This design was run with modified .lib files in place of the original ASAP7 PDK's. Gate delays, capacitances and power were changed (see the excerpt below), so these are not the results of the original ASAP7. The PDK's .lef, .gds and wire RC files are unchanged.

**src/rtl/fetch_pc_stage.sv**
```systemverilog
// Fetch stage: owns the PC, issues 1-cycle-latency imem reads and buffers {pc, insn} in a 2-entry skid FIFO.
// Define FETCH_STATS_EN to add fetch_count_o, a wrapping count of instructions handed to decode.
module fetch_pc_stage #(
    parameter int unsigned       DWIDTH   = 32,
    parameter int unsigned       AWIDTH   = 32,
    parameter logic [AWIDTH-1:0] RESET_PC = AWIDTH'(32'h0100_0000)
) (
    input  logic              clk,
    input  logic              rst,
    input  logic              redirect_i,
    input  logic [AWIDTH-1:0] redirect_pc_i,
    output logic              imem_req_o,
    output logic [AWIDTH-1:0] imem_addr_o,
    input  logic [DWIDTH-1:0] imem_rdata_i,
    output logic              insn_valid_o,
    input  logic              insn_ready_i,
    output logic [AWIDTH-1:0] insn_pc_o,
`ifdef FETCH_STATS_EN
    output logic [31:0]       fetch_count_o,
`endif
    output logic [DWIDTH-1:0] insn_o
);

    logic [AWIDTH-1:0] pc_q, pc_d;
    logic [AWIDTH-1:0] inflight_pc_q, inflight_pc_d;
    logic              inflight_q, inflight_d;
    logic [1:0]        count_q, count_d;
    logic              head_q, head_d;
    logic [AWIDTH-1:0] fifo_pc_q [2];
    logic [AWIDTH-1:0] fifo_pc_d [2];
    logic [DWIDTH-1:0] fifo_insn_q [2];
    logic [DWIDTH-1:0] fifo_insn_d [2];

    logic       pop;
    logic       push;
    logic       issue;
    logic       tail;
    logic [1:0] credit_used;
    logic       redirect_lsb_unused;

    assign redirect_lsb_unused = ^redirect_pc_i[1:0];

    assign pop         = (count_q != 2'd0) && insn_ready_i;
    assign push        = inflight_q && !redirect_i;
    assign tail        = head_q ^ count_q[0];
    // Entries held plus the response still on its way must leave room for a new word.
    assign credit_used = count_q + 2'(inflight_q) - 2'(pop);
    assign issue       = !rst && !redirect_i && (credit_used < 2'd2);

    always_comb begin
        pc_d          = pc_q;
        inflight_pc_d = inflight_pc_q;
        inflight_d    = issue;
        count_d       = count_q;
        head_d        = head_q;
        fifo_pc_d     = fifo_pc_q;
        fifo_insn_d   = fifo_insn_q;

        if (issue) begin
            pc_d          = pc_q + AWIDTH'(4);
            inflight_pc_d = pc_q;
        end

        if (redirect_i) begin
            pc_d    = {redirect_pc_i[AWIDTH-1:2], 2'b00};
            count_d = 2'd0;
            head_d  = head_q ^ pop;
        end else begin
            if (pop) begin
                head_d = ~head_q;
            end
            if (push) begin
                fifo_pc_d[tail]   = inflight_pc_q;
                fifo_insn_d[tail] = imem_rdata_i;
            end
            count_d = count_q + 2'(push) - 2'(pop);
        end
    end

    always_ff @(posedge clk) begin
        if (rst) begin
            pc_q          <= RESET_PC;
            inflight_pc_q <= '0;
            inflight_q    <= 1'b0;
            count_q       <= 2'd0;
            head_q        <= 1'b0;
            for (int i = 0; i < 2; i++) begin
                fifo_pc_q[i]   <= '0;
                fifo_insn_q[i] <= '0;
            end
        end else begin
            pc_q          <= pc_d;
            inflight_pc_q <= inflight_pc_d;
            inflight_q    <= inflight_d;
            count_q       <= count_d;
            head_q        <= head_d;
            fifo_pc_q     <= fifo_pc_d;
            fifo_insn_q   <= fifo_insn_d;
        end
    end

    assign imem_req_o   = issue;
    assign imem_addr_o  = pc_q;
    assign insn_valid_o = (count_q != 2'd0);
    assign insn_pc_o    = fifo_pc_q[head_q];
    assign insn_o       = fifo_insn_q[head_q];

`ifdef FETCH_STATS_EN
    logic [31:0] fetch_count_q, fetch_count_d;

    // A pop in a redirect cycle still counts: decode really consumed that head.
    always_comb begin
        fetch_count_d = fetch_count_q + 32'(pop);
    end

    always_ff @(posedge clk) begin
        if (rst) begin
            fetch_count_q <= '0;
        end else begin
            fetch_count_q <= fetch_count_d;
        end
    end

    assign fetch_count_o = fetch_count_q;
`endif

endmodule

```
**config.mk**
```make
export PLATFORM = asap7
export DESIGN_NAME = fetch_pc_stage
export DESIGN_NICKNAME = d
export VERILOG_FILES = /design/src/rtl/fetch_pc_stage.sv
export SDC_FILE = /design/constraint.sdc
export NUM_CORES = 1
export LEC_CHECK = 0
export BC_NLDM_LIB_FILES = /design/modified/asap7sc7p5t_AO_RVT_FF_nldm_211120.lib /design/modified/asap7sc7p5t_INVBUF_RVT_FF_nldm_220122.lib /design/modified/asap7sc7p5t_OA_RVT_FF_nldm_211120.lib /design/modified/asap7sc7p5t_SIMPLE_RVT_FF_nldm_211120.lib /design/modified/asap7sc7p5t_SEQ_RVT_FF_nldm_220123.lib
export BUFFER_PORTS_ARGS = -buffer_cell BUFx4_ASAP7_75t_R
export CORE_UTILIZATION = 30
export CORNER = BC
export CTS_CLUSTER_DIAMETER = 20
export DETAILED_ROUTE_END_ITERATION = 16
export PLACE_DENSITY = 0.54
export SYNTH_ARGS = -nofsm -noshare
export SYNTH_HDL_FRONTEND = slang
export SYNTH_SLANG_ARGS = --single-unit
export TNS_END_PERCENT = 100
```
**constraint.sdc**
```tcl
# times in ps, capacitances in fF
create_clock -name clk -period 220 [get_ports clk]
set_input_delay 11 -clock clk [delete_from_list [all_inputs] [get_ports clk]]
set_output_delay 11 -clock clk [all_outputs]
set_load 2 [all_outputs]
```
**asap7_excerpts/config.mk**
```make
# Some lines of asap7/config.mk
# The design's config.mk overrides what is set with ?=.
export DONT_USE_CELLS          = *x1p*_ASAP7* *xp*_ASAP7*
export DONT_USE_CELLS          += SDF* ICG*
export MIN_ROUTING_LAYER       ?= M2
export MIN_CLK_ROUTING_LAYER   ?= M4
export MAX_ROUTING_LAYER       ?= M7
```
**asap7_excerpts/tech.lef**
```lef
# Some lines of asap7/lef/asap7_tech_1x_201209.lef
LAYER M1
  TYPE ROUTING ;
  DIRECTION VERTICAL ;
  PITCH 0.036 ;
  WIDTH 0.018 ;
END M1
LAYER M2
  TYPE ROUTING ;
  DIRECTION HORIZONTAL ;
  WIDTH 0.018 ;
  PITCH 0.045 0.036 ;
END M2
LAYER M3
  TYPE ROUTING ;
  DIRECTION VERTICAL ;
  PITCH 0.036 ;
  WIDTH 0.018 ;
END M3
LAYER M4
  TYPE ROUTING ;
  DIRECTION HORIZONTAL ;
  PITCH 0.048 ;
  WIDTH 0.024 ;
END M4
LAYER M5
  TYPE ROUTING ;
  DIRECTION VERTICAL ;
  PITCH 0.048 ;
  WIDTH 0.024 ;
END M5
LAYER M6
  TYPE ROUTING ;
  DIRECTION HORIZONTAL ;
  PITCH 0.064 ;
  WIDTH 0.032 ;
END M6
LAYER M7
  TYPE ROUTING ;
  DIRECTION VERTICAL ;
  PITCH 0.064 ;
  WIDTH 0.032 ;
  TYPE ROUTING ;
  DIRECTION VERTICAL ;
END M7
# Some lines of asap7/lef/asap7sc7p5t_28_R_1x_220121a.lef
SITE asap7sc7p5t
  CLASS CORE ;
  SIZE 0.054 BY 0.270 ;
END asap7sc7p5t
```
**asap7_excerpts/setRC.tcl**
```tcl
# Some lines of asap7/setRC.tcl
# Resistance in kohm and capacitance in fF, per um of wire. Final timing uses extracted values instead.
set_layer_rc -layer M2 -resistance 4.62311E-02 -capacitance 1.84542E-01
set_layer_rc -layer M3 -resistance 3.63251E-02 -capacitance 1.53955E-01
set_layer_rc -layer M4 -resistance 2.03083E-02 -capacitance 1.89434E-01
set_layer_rc -layer M5 -resistance 1.93005E-02 -capacitance 1.71593E-01
set_layer_rc -layer M6 -resistance 1.18619E-02 -capacitance 1.76146E-01
set_layer_rc -layer M7 -resistance 1.25311E-02 -capacitance 1.47030E-01
set_wire_rc -signal -resistance 3.23151E-02 -capacitance 1.73323E-01
set_wire_rc -clock -resistance 5.13971E-02 -capacitance 1.44549E-01
```
**asap7_excerpts/modified/cells.lib**
```liberty
/* modified .lib (not the original values) */
/* An excerpt, not the whole library; the values are the modified ones that the flow read. It holds,
   for a selection of cell families, the type with the most instances after synthesis of run 1. Some
   cells of the worst setup path after synthesis of run 1 are included. Some of that path's arcs
   have their delay table, with only the index points near the path's slews and loads. Further
   tables are examples, with their first few index points only. All files have the units and
   conditions of the first. Everything else is left out. */
/* /design/modified/asap7sc7p5t_AO_RVT_FF_nldm_211120.lib (modified) */
library (asap7sc7p5t_AO_RVT_FF_nldm_211120) {
  delay_model : table_lookup;
  capacitive_load_unit (1,ff);
  leakage_power_unit : "1pW";
  time_unit : "1ps";
  voltage_unit : "1V";
  nom_voltage : 0.77;
  lu_table_template (delay_template_7x7_x1) {
    variable_1 : input_net_transition;
    variable_2 : total_output_net_capacitance;
  }
  cell (AO21x1_ASAP7_75t_R) {
    area : 0.08748;
    leakage_power () {
      value : 47.5688;
    }
    pin (Y) {
      direction : output;
      function : "(A1 * A2) + (B)";
      timing () {
        related_pin : "A1";
        timing_sense : positive_unate;
        timing_type : combinational;
        cell_rise (delay_template_7x7_x1) {
          index_1 ("5, 10, 20");
          index_2 ("0.72, 1.44");
          values ( \
            "11.4441, 13.5553", \
            "12.259, 14.3736", \
            "13.6081, 15.7615" \
          );
        }
      }
    }
    pin (A1) {
      direction : input;
      capacitance : 0.669609;
    }
    pin (A2) {
      direction : input;
      capacitance : 0.684907;
    }
    pin (B) {
      direction : input;
      capacitance : 0.68522;
    }
  }
}
/* /design/modified/asap7sc7p5t_INVBUF_RVT_FF_nldm_220122.lib (modified) */
library (asap7sc7p5t_INVBUF_RVT_FF_nldm_211120) {
  lu_table_template (delay_template_7x7_x1) {
    variable_1 : input_net_transition;
    variable_2 : total_output_net_capacitance;
  }
  cell (BUFx2_ASAP7_75t_R) {
    area : 0.0729;
    leakage_power () {
      value : 55.6663;
    }
    pin (Y) {
      direction : output;
      function : "A";
      timing () {
        related_pin : "A";
        timing_sense : positive_unate;
        timing_type : combinational;
        cell_rise (delay_template_7x7_x1) {
          index_1 ("5, 10, 20");
          index_2 ("1.44, 2.88");
          values ( \
            "8.9831, 10.6021", \
            "10.0625, 11.6773", \
            "11.9754, 13.5801" \
          );
        }
      }
    }
    pin (A) {
      direction : input;
      capacitance : 0.525108;
    }
  }
  cell (INVx1_ASAP7_75t_R) {
    area : 0.04374;
    leakage_power () {
      value : 30.9854;
    }
    pin (Y) {
      direction : output;
      function : "!A";
      timing () {
        related_pin : "A";
        timing_sense : negative_unate;
        timing_type : combinational;
        cell_rise (delay_template_7x7_x1) {
          index_1 ("5, 10");
          index_2 ("0.72, 1.44, 2.88");
          values ( \
            "3.55216, 4.90282, 7.54763", \
            "4.56302, 6.05296, 8.68586" \
          );
        }
      }
    }
    pin (A) {
      direction : input;
      capacitance : 0.560647;
    }
  }
}
/* /design/modified/asap7sc7p5t_OA_RVT_FF_nldm_211120.lib (modified) */
library (asap7sc7p5t_OA_RVT_FF_nldm_211120) {
  lu_table_template (delay_template_7x7_x1) {
    variable_1 : input_net_transition;
    variable_2 : total_output_net_capacitance;
  }
  power_lut_template (power_template_7x7_x1) {
    variable_1 : input_transition_time;
    variable_2 : total_output_net_capacitance;
  }
  cell (OA211x2_ASAP7_75t_R) {
    area : 0.11664;
    leakage_power () {
      value : 105.475;
    }
    pin (Y) {
      direction : output;
      function : "(A1 * B * C) + (A2 * B * C)";
      internal_power () {
        related_pin : "C";
        when : "(!A1 * A2 * B)";
        rise_power (power_template_7x7_x1) {
          index_1 ("5, 10");
          index_2 ("1.44, 2.88, 5.76");
          values ( \
            "0.270896, 0.277977, 0.288877", \
            "0.268383, 0.275225, 0.286219" \
          );
        }
      }
    }
    pin (A1) {
      direction : input;
      capacitance : 0.503284;
    }
    pin (A2) {
      direction : input;
      capacitance : 0.53049;
    }
    pin (B) {
      direction : input;
      capacitance : 0.406426;
    }
    pin (C) {
      direction : input;
      capacitance : 0.415953;
    }
  }
  cell (OA31x2_ASAP7_75t_R) {
    area : 0.2187;
    pin (Y) {
      direction : output;
      function : "(A1 * B1) + (A2 * B1) + (A3 * B1)";
      timing () {
        related_pin : "A1";
        timing_sense : positive_unate;
        timing_type : combinational;
        cell_rise (delay_template_7x7_x1) {
          index_1 ("10, 20");
          index_2 ("1.44, 2.88");
          values ( \
            "19.2429, 21.6516", \
            "21.7879, 24.1849" \
          );
        }
      }
    }
    pin (A1) {
      direction : input;
      capacitance : 0.908479;
    }
    pin (A2) {
      direction : input;
      capacitance : 0.912484;
    }
    pin (A3) {
      direction : input;
      capacitance : 1.07758;
    }
    pin (B1) {
      direction : input;
      capacitance : 0.517233;
    }
  }
}
/* /design/modified/asap7sc7p5t_SIMPLE_RVT_FF_nldm_211120.lib (modified) */
library (asap7sc7p5t_SIMPLE_RVT_FF_nldm_250407) {
  lu_table_template (delay_template_7x7) {
    variable_1 : input_net_transition;
    variable_2 : total_output_net_capacitance;
  }
  power_lut_template (power_template_7x7) {
    variable_1 : input_transition_time;
    variable_2 : total_output_net_capacitance;
  }
  cell (AND3x1_ASAP7_75t_R) {
    area : 0.08748;
    cell_leakage_power : 70.2857;
    leakage_power () {
      value : 70.2857;
    }
    pin (Y) {
      direction : output;
      function : "(A * B * C)";
    }
    pin (A) {
      direction : input;
      capacitance : 0.699055;
    }
    pin (B) {
      direction : input;
      capacitance : 0.655318;
    }
    pin (C) {
      direction : input;
      capacitance : 0.690596;
    }
  }
  cell (AND5x2_ASAP7_75t_R) {
    area : 0.2916;
    pin (Y) {
      direction : output;
      function : "(A * B * C * D * E)";
      timing () {
        related_pin : "E";
        timing_sense : positive_unate;
        timing_type : combinational;
        cell_rise (delay_template_7x7) {
          index_1 ("20, 40");
          index_2 ("5.76, 11.52");
          values ( \
            "40.9861, 50.8032", \
            "42.8894, 52.7248" \
          );
        }
      }
    }
    pin (A) {
      direction : input;
      capacitance : 1.16269;
    }
    pin (B) {
      direction : input;
      capacitance : 1.1113;
    }
    pin (C) {
      direction : input;
      capacitance : 1.14532;
    }
    pin (D) {
      direction : input;
      capacitance : 1.10969;
    }
    pin (E) {
      direction : input;
      capacitance : 1.09715;
    }
  }
  cell (NAND2x1_ASAP7_75t_R) {
    area : 0.08748;
    cell_leakage_power : 58.4182;
    leakage_power () {
      value : 58.4182;
    }
    pin (Y) {
      direction : output;
      function : "(!A) + (!B)";
      timing () {
        related_pin : "A";
        timing_sense : negative_unate;
        timing_type : combinational;
        cell_rise (delay_template_7x7) {
          index_1 ("5, 10, 20");
          index_2 ("0.72, 1.44, 2.88");
          values ( \
            "6.20395, 7.80576, 10.9194", \
            "7.51518, 9.12656, 12.2614", \
            "9.83544, 11.7527, 15.0112" \
          );
        }
      }
      internal_power () {
        related_pin : "B";
        rise_power (power_template_7x7) {
          index_1 ("5, 10");
          index_2 ("0.72, 1.44, 2.88");
          values ( \
            "0.266762, 0.291657, 0.314435", \
            "0.243302, 0.264902, 0.290024" \
          );
        }
      }
    }
    pin (A) {
      direction : input;
      capacitance : 1.25162;
    }
    pin (B) {
      direction : input;
      capacitance : 1.25344;
    }
  }
  cell (NOR2x1_ASAP7_75t_R) {
    area : 0.08748;
    cell_leakage_power : 25.6888;
    leakage_power () {
      value : 25.6888;
    }
    pin (Y) {
      direction : output;
      function : "(!A * !B)";
      timing () {
        related_pin : "B";
        timing_sense : negative_unate;
        timing_type : combinational;
        cell_rise (delay_template_7x7) {
          index_1 ("20, 40, 80");
          index_2 ("1.44, 2.88, 5.76");
          values ( \
            "10.7123, 14.7316, 21.4756", \
            "13.5952, 18.8434, 27.0811", \
            "17.3964, 24.3248, 35.1382" \
          );
        }
      }
    }
    pin (A) {
      direction : input;
      capacitance : 1.1657;
    }
    pin (B) {
      direction : input;
      capacitance : 1.18148;
    }
  }
  cell (OR3x1_ASAP7_75t_R) {
    area : 0.08748;
    cell_leakage_power : 73.5348;
    leakage_power () {
      value : 73.5348;
    }
    pin (Y) {
      direction : output;
      function : "(A) + (B) + (C)";
    }
    pin (A) {
      direction : input;
      capacitance : 0.673306;
    }
    pin (B) {
      direction : input;
      capacitance : 0.631583;
    }
    pin (C) {
      direction : input;
      capacitance : 0.665656;
    }
  }
  cell (OR5x2_ASAP7_75t_R) {
    area : 0.13122;
    pin (Y) {
      direction : output;
      function : "(A) + (B) + (C) + (D) + (E)";
      timing () {
        related_pin : "E";
        timing_sense : positive_unate;
        timing_type : combinational;
        cell_fall (delay_template_7x7) {
          index_1 ("10, 20, 40");
          index_2 ("2.88, 5.76");
          values ( \
            "50.99, 57.7391", \
            "52.6866, 59.4427", \
            "55.5709, 62.3289" \
          );
        }
      }
    }
    pin (A) {
      direction : input;
      capacitance : 0.584281;
    }
    pin (B) {
      direction : input;
      capacitance : 0.538219;
    }
    pin (C) {
      direction : input;
      capacitance : 0.536171;
    }
    pin (D) {
      direction : input;
      capacitance : 0.536043;
    }
    pin (E) {
      direction : input;
      capacitance : 0.579275;
    }
  }
  cell (TIELOx1_ASAP7_75t_R) {
    area : 0.04374;
    cell_leakage_power : 1.10459;
    leakage_power () {
      value : 1.10459;
    }
    pin (L) {
      direction : output;
      function : "0";
    }
  }
  cell (XNOR2x2_ASAP7_75t_R) {
    area : 0.16038;
    cell_leakage_power : 146.647;
    leakage_power () {
      value : 146.647;
    }
    pin (Y) {
      direction : output;
      function : "(A * B) + (!A * !B)";
      timing () {
        related_pin : "A";
        timing_sense : non_unate;
        timing_type : combinational;
        cell_rise (delay_template_7x7) {
          index_1 ("5, 10");
          index_2 ("1.44, 2.88");
          values ( \
            "17.4177, 19.3223", \
            "18.3882, 20.2973" \
          );
        }
      }
    }
    pin (A) {
      direction : input;
      capacitance : 0.844147;
    }
    pin (B) {
      direction : input;
      capacitance : 0.791185;
    }
  }
}
/* /design/modified/asap7sc7p5t_SEQ_RVT_FF_nldm_220123.lib (modified) */
library (asap7sc7p5t_SEQ_RVT_FF_nldm_220123) {
  lu_table_template (delay_template_7x7) {
    variable_1 : input_net_transition;
    variable_2 : total_output_net_capacitance;
  }
  power_lut_template (passive_power_template_7x1) {
    variable_1 : input_transition_time;
  }
  cell (DFFHQNx1_ASAP7_75t_R) {
    area : 0.2916;
    leakage_power () {
      value : 149.191;
    }
    pin (QN) {
      direction : output;
      function : "IQN";
      timing () {
        related_pin : "CLK";
        timing_sense : non_unate;
        timing_type : rising_edge;
        cell_fall (delay_template_7x7) {
          index_1 ("5, 10");
          index_2 ("2.88, 5.76");
          values ( \
            "28.2645, 34.2893", \
            "29.3046, 35.3287" \
          );
        }
      }
    }
    pin (CLK) {
      direction : input;
      capacitance : 0.53245;
      internal_power () {
        when : "(!D * !QN)";
        fall_power (passive_power_template_7x1) {
          index_1 ("5, 10, 20");
          values ( \
            "0.569352, 0.564756, 0.560666" \
          );
        }
      }
    }
    pin (D) {
      direction : input;
      capacitance : 0.633777;
    }
    ff (IQN,IQNN) {
      clocked_on : "CLK";
      next_state : "!D";
    }
  }
}
```
The following results are with the modified .lib, not the original.
# After elaboration in Yosys (flattened, before gate mapping)
# Cells that the tools add are included.
[op_classes]
addsub = 5
n_bitwise = 6
order_cmp = 4
reduce_logical = 12
n_mux = 14
[op_table]
columns = ["cell", "n"]
rows = [
  ["32-bit two-way mux", 9],
  ["64-bit bitwise mux", 2],
  ["32-bit by 3-bit adder with 32-bit output (second input constant)", 1],
  ["32-bit demux with 1-bit select", 1],
  ["2-bit nonzero test", 3],
  ["1-bit logical AND", 5],
  ["2-bit by 1-bit adder with 2-bit output", 2],
  ["2-bit >= comparator (second input constant)", 2],
  ["1-bit NOT with 2-bit output", 2],
  ["2-bit by 1-bit subtractor with 2-bit output", 2],
  ["1-bit zero test", 2],
  ["2-bit by 1-bit < comparator with 1-bit output (second input constant)", 1],
  ["2-bit < comparator (second input constant)", 1],
  ["1-bit two-way mux", 2],
  ["1-bit NOT", 2],
  ["2-bit AND reduction", 1],
  ["2-bit OR reduction", 1],
  ["1-bit XOR", 2],
]
[word_totals]
reg_bits = 196
inputBits = 68
word_cells = 51
out_inout_bits = 98

# Longest topological paths before layout
# Gate-level depths: netlist of run 1.
[depth]
ltp_word = 7
mapped_depth = 8
ltp_nobuf = 6

# Least setup slack after synthesis of run 1
# OpenSTA, ideal clock, no wires.
[synth_path]
path_type = "register to register"
from = "reg pc_q[6] (netlist: imem_addr_o[6])"
to = "reg pc_q[26] (netlist: imem_addr_o[26])"
setup_ps = 10.2
path_slack_ps = 14.9
arrival_time_ps = 194.9
stages_incl_launch_ff = 6
cell_sequence = "DFFHQNx1 OR5x2 OR4x1 NOR2x1 AND5x2 OA31x2"
[synth_between]
elab_chain_cells = 3
[synth_rtl]
columns = ["item", "line_no", "text"]
rows = [
  ["start, declared", "24", "logic [AWIDTH-1:0] pc_q, pc_d;"],
  ["start signal, assigned", "92", "pc_q <= pc_d;"],
  ["32-bit by 3-bit adder with 32-bit output", "60", "pc_d = pc_q + AWIDTH'(4);"],
  ["32-bit two-way mux", "59", "if (issue) begin"],
  ["32-bit two-way mux", "64", "if (redirect_i) begin"],
]
# Every way passes these cells. The select of a mux whose other input is x is not followed.
# A chain may end at the register's enable or synchronous reset.

# Final worst setup path of run 1
[layout_path]
from = "reg head_q"
to = "out insn_o[25]"
[layout_between]
elab_chain_cells = 4
[layout_rtl]
columns = ["item", "line_no", "text"]
rows = [
  ["start, declared", "28", "logic head_q, head_d;"],
  ["start signal, assigned", "86", "head_q <= 1'b0;"],
  ["start signal, assigned", "96", "head_q <= head_d;"],
  ["1-bit NOT with 2-bit output (not written as such)", "106", "assign insn_o = fifo_insn_q[head_q];"],
  ["32-bit two-way mux (not written as such) (3 in series)", "106", ""],
  ["end, declared", "21", "output logic [DWIDTH-1:0] insn_o"],
]
# Every way passes these cells. The select of a mux whose other input is x is not followed.

# The excerpt's cells in the synthesized netlist of run 1
[synth_cell_usage]
columns = ["lib_cell", "n", "total_area_um2"]
rows = [
  ["DFFHQNx1", 188, 54.821],
  ["OA211x2", 165, 19.246],
  ["INVx1", 137, 5.992],
  ["NAND2x1", 129, 11.285],
  ["BUFx2", 96, 6.998],
  ["AO21x1", 92, 8.048],
  ["OR3x1", 27, 2.362],
  ["NOR2x1", 17, 1.487],
  ["AND3x1", 13, 1.137],
  ["OA31x2", 5, 1.094],
  ["XNOR2x2", 2, 0.321],
  ["AND5x2", 1, 0.292],
  ["OR5x2", 1, 0.131],
  ["TIELOx1", 1, 0.044],
  ["types not in the excerpt (21)", 167, 18.531],
  ["total", 1041, 131.789],
]

# Cell delays on the worst setup path before layout of run 1
# OpenSTA, ideal clock, no wires.
[synth_path_start]
path_type = "register to register"
launch_clock_arrival_ps = 0.0
[synth_path_arcs]
columns = ["lib_cell", "pins", "edges", "input_slew_ps", "load_fF", "arc_delay_ps", "out_arrival_ps"]
rows = [
  ["DFFHQNx1", "CLK->QN", "rise->fall", 0.0, 4.24, 30.1, 30.1],
  ["OR5x2", "E->Y", "fall->fall", 21.2, 4.54, 56.7, 86.8],
  ["OR4x1", "C->Y", "fall->fall", 26.5, 2.40, 40.9, 127.7],
  ["NOR2x1", "B->Y", "fall->rise", 21.9, 3.22, 15.9, 143.7],
  ["AND5x2", "E->Y", "rise->rise", 22.1, 0.89, 32.9, 176.6],
  ["OA31x2", "A1->Y", "rise->rise", 11.6, 0.63, 18.3, 194.9],
]
[synth_capture]
arrival_time_ps = 194.9
required_time_ps = 209.8
path_slack_ps = 14.9

The following results are with the modified .lib, not the original.
==> results of run 1 <==
## how the worst max path moves through the flow
| stage | startpoint | depth (start not counted) | slack, ps | endpoint |
|---|---|---|---|---|
| global placement | imem_addr_o[5] | 5 | 18 | imem_addr_o[26] |
| CTS | imem_addr_o[5] | 7 | 16 | imem_addr_o[30] |
| finish | head_q | 4 | 7 | insn_o[25] |
| global route | count_q[0] | 6 | 7 | imem_req_o |
| floorplan | imem_addr_o[6] | 5 | 15 | imem_addr_o[26] |
| detailed placement | imem_addr_o[5] | 5 | 18 | imem_addr_o[26] |
## critical path, cell delays in order, from the launching register on
cell	delay, ps
DFFHQNx2	29
BUFx6f	29
NAND2x1	25
OA21x2	16
BUFx4	13
## placed cells by master, fill, tap and decap left out, types with 6 or more instances in the layout
cell      synthesis  routed
BUFx6f            1       6
BUFx2            96     112
AO21x1           92      92
BUFx4             0     161
OR3x1            27      26
AO221x1           6       6
AO32x1           12      12
INVx1           137     136
NOR2x1           17      17
BUFx3             4      23
OA211x2         165     165
AND2x2            6       6
OR4x1            14      14
OA21x2           86      86
DFFHQNx1        188     187
AOI21x1           9       9
AND3x1           13      13
NAND2x1         129     128
BUFx10            0      16
AND4x1            6       6
## state kept, by name, indices dropped and copies added, names as in the netlist
| register | count |
|---|---|
| inflight_pc_q | 30 |
| inflight_q | 1 |
| count_q | 2 |
| head_q | 1 |
| fifo_pc_q | 60 |
| fifo_insn_q | 64 |
| imem_addr_o | 30 |
## metal layers
| layer | routed length (um) | GRT usage |
|---|---|---|
| M5 | 69 | 0.0178 |
| M3 | 1450 | 0.136 |
| M7 | 0 | 0 |
| M2 | 1400 | 0.179 |
| M4 | 243 | 0.0240 |
| M6 | 0 | 0 |
## logic make-up after synthesis
kind of cell / share of synthesized area
AOI/OAI and AO/OA: 0.324
other: 0.000332
DFF: 0.416
and+or+nand+nor: 0.154
xor gates and xnor gates: 0.00365
buffers and inverters: 0.102
## Yosys cell counts (all sizes together)
master    n
DFFHQN  188
OA211   165
INV     137
NAND2   129
BUF     101
AO21     92
OA21     86
OR3      27
NOR2     17
OR4      14
AND3     13
AO32     12
AOI21     9
AND2      6
AND4      6
AO221     6
OA31      5
OR2       5
AO22      3
NOR3      3
AO31      2
AOI221    2
OAI22     2
OR5       2
XNOR2     2
AND5      1
AOI211    1
AOI22     1
OA222     1
OAI21     1
TIELO     1
XOR2      1
## power by group through the flow
| stage | Sequential [uW] | Clock, uW | Combinational [uW] |
|---|---|---|---|
| global placement | 1130 | 0 | 477 |
| floorplan | 1130 | 0 | 333 |
| CTS | 1110 | 1050 | 518 |
| global route | 1110 | 1090 | 543 |
| detailed placement | 1130 | 0 | 477 |
| finish | 1110 | 1030 | 516 |
## metrics by stage
stage | setup slack [ps] | hold slack (ps)
finish | 7.43 | 2.21
global route | 6.91 | 0.0574
CTS | 15.6 | 0.195
detailed placement | 17.7 | 29.2
global placement | 17.8 | 29.2
floorplan | 14.9 | 15.9
## layout make-up
type | count | area [um^2]
Multi-Input combinational cell | 614 | 63.5
Sequential cell | 188 | 54.8
Tie cell | 4 | 0.175
Tap cell | 154 | 4.49
Inverter | 137 | 6.01
Clock inverter | 14 | 2.74
Clock buffer | 18 | 3.47
Timing Repair Buffer | 300 | 27.3
Fill cell | 2065 | 272
## repair_timing
item | 4_1_cts | 5_1_grt
resized for setup | 0 | 1
hold buffers | 106 | 6
endpoints found under the hold margin | 96 | 6
setup endpoints to repair | 0 | 25
==> impl_metrics.tcl, run 1 <==
set metrics [dict create \
    hold_path.class "input port to flip-flop" \
    ys_types 35 \
    grt_use_total 0.0727 \
    wl_per_cell_um 2.21 \
    netlist_area_um2 132 \
    r2r-end "imem_addr_o[28]" \
    fp.dieW_um 23.0 \
    tns_ps 0 \
    synth.area.top_cells "DFFHQNx1 42%, OA211x2 15%, NAND2x1 8.6%, OA21x2 6.7%, AO21x1 6.1%" \
    outcome "finished clean" \
    clk_pin_slew_worst_paths_ps 13 \
    via_count 10100 \
    die_area_um2 527 \
    reg2regPathDepth 6 \
    postRouteAntennaNets 0 \
    io_pins 166 \
    wirelength_um 3160 \
    core_area_um2 434 \
    drt_iter0_markers 237 \
    yosys.area.top_type "DFFHQNx1" \
    drv_cap 0 \
    cp.arrival_ps 202 \
    power.share.switching 0.317 \
    cts_buffers 17 \
    max_freq_mhz 4700 \
    grt_overflow 0 \
    cp.required_ps 209 \
    skew_ps 4.36 \
    worst_setup_path_end_kind "output pin" \
    critPathLaunchType "flip-flop" \
    grt_max_degree 127 \
    crit_type "flip-flop to output pin" \
    share_comb_of_total_power 0.195 \
    ys_ff_latch 188 \
    peakVddDrop_uv 4840 \
    synth-seq-area-share 0.416 \
    min_to "imem_addr_o[15]" \
    final_area_um2 163 \
    p_int_uw 1810 \
    layout.cells.non_filler 1429 \
    syn_avg_cell_area_um2 0.127 \
    powerDensity_nw_per_um2 16300 \
    cts-root-buf "BUFx4" \
    grt_pass1_vias 9085 \
    final.period_utilization 0.966 \
    min_path_cells 4 \
    cts_tree "built" \
    dp_cells 1285 \
    drive_gt1_frac 0.479 \
    dr.pass1.iters 4 \
    initial_utilization 0.303 \
    report.final.slew_viol_count 0 \
    final-setup-viol-count 0 \
    syn_inst 1041 \
    max_slew_margin 0.463 \
    worst_slew_pin_slew_ps 172 \
    rows 77 \
    power.switching_uw 841 \
    placed_area_um2 148 \
    antenna_cells_inserted 0 \
    rsz0062_at_grt "false" \
    regToRegSetupSlack_ps 15 \
    yosysTopAreaCellShare 0.416 \
    cts.path.max_buffers 2 \
    die_y_um 23.0 \
    period_needed_ps 213 \
    drc 0 \
    p_clk_frac 0.388 \
    min_from "redirect_pc_i[15]" \
    seq_power_share 0.417 \
    nNetsFinal 1330 \
    power_uw 2650 \
    p_leak_uw 0.0914 \
    grt_first_pass_wirelength_um 4940 \
    cts_setup_buffers 0 \
    crit_fanout 126 \
    area_growth_pct 23.3 \
    clk_latency_ps 45 \
    io_buffers 159 \
    h-tree-depth 4 \
    detailed_place_hpwl_um 2060 \
    utilization 0.374 \
    gp_congestion 0.503 \
    reg2reg_from "imem_addr_o[5]" \
    cts.sinks 188 \
    hold_violations 0 \
    avgViaCountPerCell 7.07 \
    ys_warn_count 1 \
]
No activity file was read; power rests on OpenSTA's default activity.
==> run 2, diff against run 1 <==
- CTS_BUF_LIST: not set -> BUFx8_ASAP7_75t_R
- PLACE_DENSITY: 0.54 -> 0.52
The following results are with the modified .lib, not the original.
==> run 2 against run 1 <==
  * Maximum frequency is 0.14% higher
  * Combinational power fell by 4.1%
  * Clock power down 12%
==> impl_metrics.tcl, run 2 (synthesis results as in run 1) <==
set metrics [dict create \
    avgViaCountPerCell 7.22 \
    post_cts_resized 0 \
    preCtsSetupSlack_ps 18.4 \
    cts-root-buf "BUFx8" \
    grt_max_degree 127 \
    io_pins 166 \
    top_register "fifo_insn_q" \
    report.final.slew_viol_count 0 \
    p_leak_uw 0.0896 \
    min_to "head_q" \
    layout_commonest_cell "DFFHQNx1" \
    utilization 0.363 \
    grt_overflow 0 \
    max_slew_margin 0.376 \
    postRouteAntennaNets 0 \
    dp_cells 1295 \
    crit_fanout 126 \
    outcome "finished clean" \
    clk_pin_slew_worst_paths_ps 11 \
    grt_pass1_vias 8861 \
    m4_usage 0.0268 \
    tns_ps 0 \
    powerDensity_nw_per_um2 15900 \
    detailed_place_hpwl_um 2110 \
    largest_reg_flops 64 \
    period_needed_ps 212 \
    m2_length_um 1420 \
    rows 77 \
    max_freq_mhz 4710 \
    rsz0062_at_grt "false" \
    h-tree-depth 4 \
    crit_type "flip-flop to output pin" \
    r2r-end "imem_addr_o[30]" \
    drc 0 \
    io_buffers 159 \
    wl_m4_um 260 \
    die_area_um2 527 \
    final-setup-viol-count 0 \
    cts.path.max_buffers 2 \
    wirelength_um 3190 \
    skew_ps 2.68 \
    grt_first_pass_wirelength_um 4900 \
    peakVddDrop_uv 5640 \
    critPathLaunchType "flip-flop" \
    area_growth_pct 19.8 \
    final.period_utilization 0.965 \
    drive_gt1_frac 0.450 \
    antenna_cells_inserted 0 \
    drt_iter0_markers 197 \
    initial_utilization 0.303 \
    cts_setup_buffers 0 \
    reg2reg_from "imem_addr_o[5]" \
    setup_slack_ps 7.72 \
    layout.cells.non_filler 1366 \
    regToRegSetupSlack_ps 13 \
    hold_violations 0 \
    cts_buffers 17 \
    nNetsFinal 1268 \
    core_area_um2 434 \
    cts.sinks 188 \
    via_count 9861 \
    fp.dieW_um 23.0 \
    final_cell_mix "187 x DFFHQNx1, 165 x OA211x2, 159 x BUFx4" \
    use_m3 0.132 \
    hold_path.class "input port to flip-flop" \
    power_uw 2510 \
    drv_cap 0 \
    ctsHoldBuffers 40 \
    worst_setup_path_end_kind "output pin" \
    clk_latency_ps 34 \
    wl_per_cell_um 2.34 \
    reg2regPathDepth 7 \
    min_path_cells 3 \
    min_from "insn_ready_i" \
    cp.arrival_ps 201 \
    worst_slew_pin_slew_ps 200 \
    cts_tree "built" \
    top_regs "fifo_insn_q x64, fifo_pc_q x60" \
    die_y_um 23.0 \
    wl_m3_um 1440 \
    dr.pass1.iters 4 \
    cp.required_ps 209 \
    grt_use_m2 0.180 \
    gp_congestion 0.519 \
    n_fill_cell 2067 \
    grt_use_total 0.0726 \
    top_usage_layer "M2" \
]
## run 2: critical path: stages, from the launching register on
cell and delay (ps):
DFFHQNx2 30, BUFx6f 22, NAND2x1 27, OA21x2 17
BUFx4 13
## run 2: layout make-up
| cell class | count | area, um^2 | area share |
|---|---|---|---|
| tie | 4 | 0.175 | 0.00111 |
| clock inverter | 14 | 2.77 | 0.0175 |
| clock buffer | 17 | 2.97 | 0.0188 |
| inverter | 137 | 6.01 | 0.0380 |
| sequential | 188 | 54.8 | 0.347 |
| timing repair buffer | 238 | 23.1 | 0.147 |
| tap | 154 | 4.49 | 0.0284 |
| multi-input combinational | 614 | 63.5 | 0.402 |
## run 2: worst max-delay path by stage
stage,endpoint,slack (ps),cells after the start,startpoint
2_1_floorplan,imem_addr_o[26],15,5,imem_addr_o[6]
3_3_place_gp,imem_addr_o[10],18,6,imem_addr_o[5]
3_5_place_dp,imem_addr_o[10],18,6,imem_addr_o[5]
4_1_cts,imem_addr_o[30],13,7,imem_addr_o[5]
5_1_grt,insn_o[2],2,4,head_q
6_report,insn_o[2],8,4,head_q
## run 2: stage by stage
step | hold slack [ps] | instance area (um^2)
global placement | 29.2 | 149
floorplan | 15.9 | 132
finish | 3.51 | 158
detailed placement | 29.2 | 149
global route | 0.714 | 158
CTS | 0.000396 | 158
## run 2: per-layer routing
metal	vias up	share of wire
M1	3910	-
M2	5418	0.44
M3	454	0.45
M4	79	0.081
M5	0	0.023
M6	0	0
M7	-	0
## run 2: power breakdown
part	internal (uW)	switching, uW	leakage [uW]
logic	273	223	0.0562
registers	1060	40.6	0.0305
clock network	370	537	0.00294
==> run 3, diff against run 2 <==
- ABC_CLOCK_PERIOD_IN_PS: not set -> 250
- clock period: 220 -> 250 ps (I/O delays scaled with it)
The following results are with the modified .lib, not the original.
==> run 3 against run 2 <==
  * Register-to-register slack improved by 23 ps
  * Clock skew rose by 0.26 ps
  * Via count barely moved
  * Sequential share of layout area rose by 0.48 points
  * Hold slack got worse by 0.34 ps
  * Critical path depth rose by 3
  * Die area did not move
  * Design area fell by 1.4%
  * Setup slack improved by 28 ps
  * Cell count fell by 1.3%
  * First-iteration DRC count rose by 16%
  * Critical endpoint is now imem_addr_o[30]
  * Largest power group unchanged
==> impl_metrics.tcl, run 3 (synthesis results as in run 1) <==
set metrics [dict create \
    final.period_utilization 0.855 \
    report.final.slew_viol_count 0 \
    post_cts_resized 0 \
    min_from "redirect_pc_i[9]" \
    critPathLaunchType "flip-flop" \
    power_uw 2200 \
    drt_iter0_markers 228 \
    cp.required_ps 279 \
    cts.sinks 188 \
    grt_first_pass_wirelength_um 4910 \
    hold_violations 0 \
    initial_utilization 0.303 \
    min_path_cells 4 \
    crit_path_start "imem_addr_o[3]" \
    rows 77 \
    via_count 9868 \
    drc 0 \
    cts.path.max_buffers 2 \
    dr.pass1.iters 4 \
    largest_reg_flops 64 \
    n_fill_cell 2057 \
    worst_slew_pin_slew_ps 171 \
    antenna_cells_inserted 0 \
    cts-root-buf "BUFx8" \
    drive_gt1_frac 0.441 \
    cts_tree "built" \
    preCtsSetupSlack_ps 41.0 \
    max_freq_mhz 4680 \
    final_cell_mix "187 x DFFHQNx1, 165 x OA211x2, 159 x BUFx4" \
    cts_buffers 17 \
    avgViaCountPerCell 7.32 \
    crit_fanout 14 \
    die_area_um2 527 \
    clk_latency_ps 36 \
    tns_ps 0 \
    drv_cap 0 \
    layout_commonest_cell "DFFHQNx1" \
    max_slew_margin 0.466 \
    wirelength_um 3210 \
    wl_per_cell_um 2.38 \
    worst_setup_path_end_kind "flip-flop" \
    reg2reg_from "imem_addr_o[3]" \
    gp_congestion 0.517 \
    layout.cells.non_filler 1348 \
    hold_path.class "input port to flip-flop" \
    powerDensity_nw_per_um2 14100 \
    die_y_um 23.0 \
    grt_overflow 0 \
    period_needed_ps 214 \
    grt_use_total 0.0742 \
    skew_ps 2.94 \
    peakVddDrop_uv 5350 \
    detailed_place_hpwl_um 2080 \
    outcome "finished clean" \
    clk_pin_slew_worst_paths_ps 11 \
    final-setup-viol-count 0 \
    h-tree-depth 4 \
    postRouteAntennaNets 0 \
    io_buffers 159 \
    setup_slack_ps 36.1 \
    dp_cells 1276 \
    core_area_um2 434 \
    reg2regPathDepth 7 \
    use_m3 0.133 \
    rsz0062_at_grt "false" \
    nNetsFinal 1249 \
    grt_max_degree 127 \
    top_regs "fifo_insn_q x64, fifo_pc_q x60" \
    top_register "fifo_insn_q" \
    area_growth_pct 18.1 \
    grt_pass1_vias 8912 \
    grt_use_m2 0.177 \
    cts_setup_buffers 0 \
    m4_usage 0.0358 \
    top_usage_layer "M2" \
    cp.arrival_ps 243 \
    p_leak_uw 0.0881 \
    crit_type "flip-flop to flip-flop" \
    fp.dieW_um 23.0 \
    utilization 0.358 \
    io_pins 166 \
]
run 3: changes by cell type in the layout (fill, tap and decap cells not counted), sizes merged:
cell	before	now
BUF	255	236
CKINVDC	6	4
INV	145	148
run 3: where the power goes:
group	internal (uW)	switching (uW)
combinational	234	191
sequential	937	39.6
clock	325	472
total	1500	702
run 3: path summary, 6_finish.rpt:
check | slack, ps | to
setup / recovery | 36 | imem_addr_o[30]
hold / removal | 3 | imem_addr_o[9]
setup reg to reg | 36 | imem_addr_o[30]
hold reg to reg | 33 | inflight_pc_q[6]
run 3: critical path, cell delays in order (launching register included):
cell	delay, ps
DFFHQNx1	36
OR5x2	50
BUFx3	18
OR3x1	38
OA31x2	18
OR3x1	26
AOI21x1	8
BUFx2	10
run 3: repair_timing:
action / in CTS / in global routing
hold buffers: 40 / 0
hold endpoints to repair: 72 / 0
endpoints found under the setup margin: 0 / 0
run 3: per-stage QoR:
stage | hold slack, ps | cell area, um^2
after global routing | 0.342 | 156
after floorplan | 17.4 | 132
after global placement | 30.5 | 147
after detailed placement | 30.8 | 147
final | 3.17 | 156
after CTS | 0.0980 | 156
run 3: per-layer routing:
metal	share of wire	wire, um	vias up
M6	0	0	0
M2	0.44	1410	5394
M5	0.022	71	0
M3	0.44	1420	511
M7	0	0	-
M1	-	-	3873
M4	0.096	309	90
run 3: layout make-up:
cell class / instances / area [um^2] / share of cell area
clock buffers: 17 / 2.97 / 0.0191
clock inverters: 15 / 2.38 / 0.0153
inverters: 137 / 6.01 / 0.0386
multi-input cells: 614 / 63.5 / 0.408
flip-flops and latches: 188 / 54.8 / 0.352
well taps: 154 / 4.49 / 0.0288
tie cells: 4 / 0.175 / 0.00112
repair buffers: 219 / 21.4 / 0.137
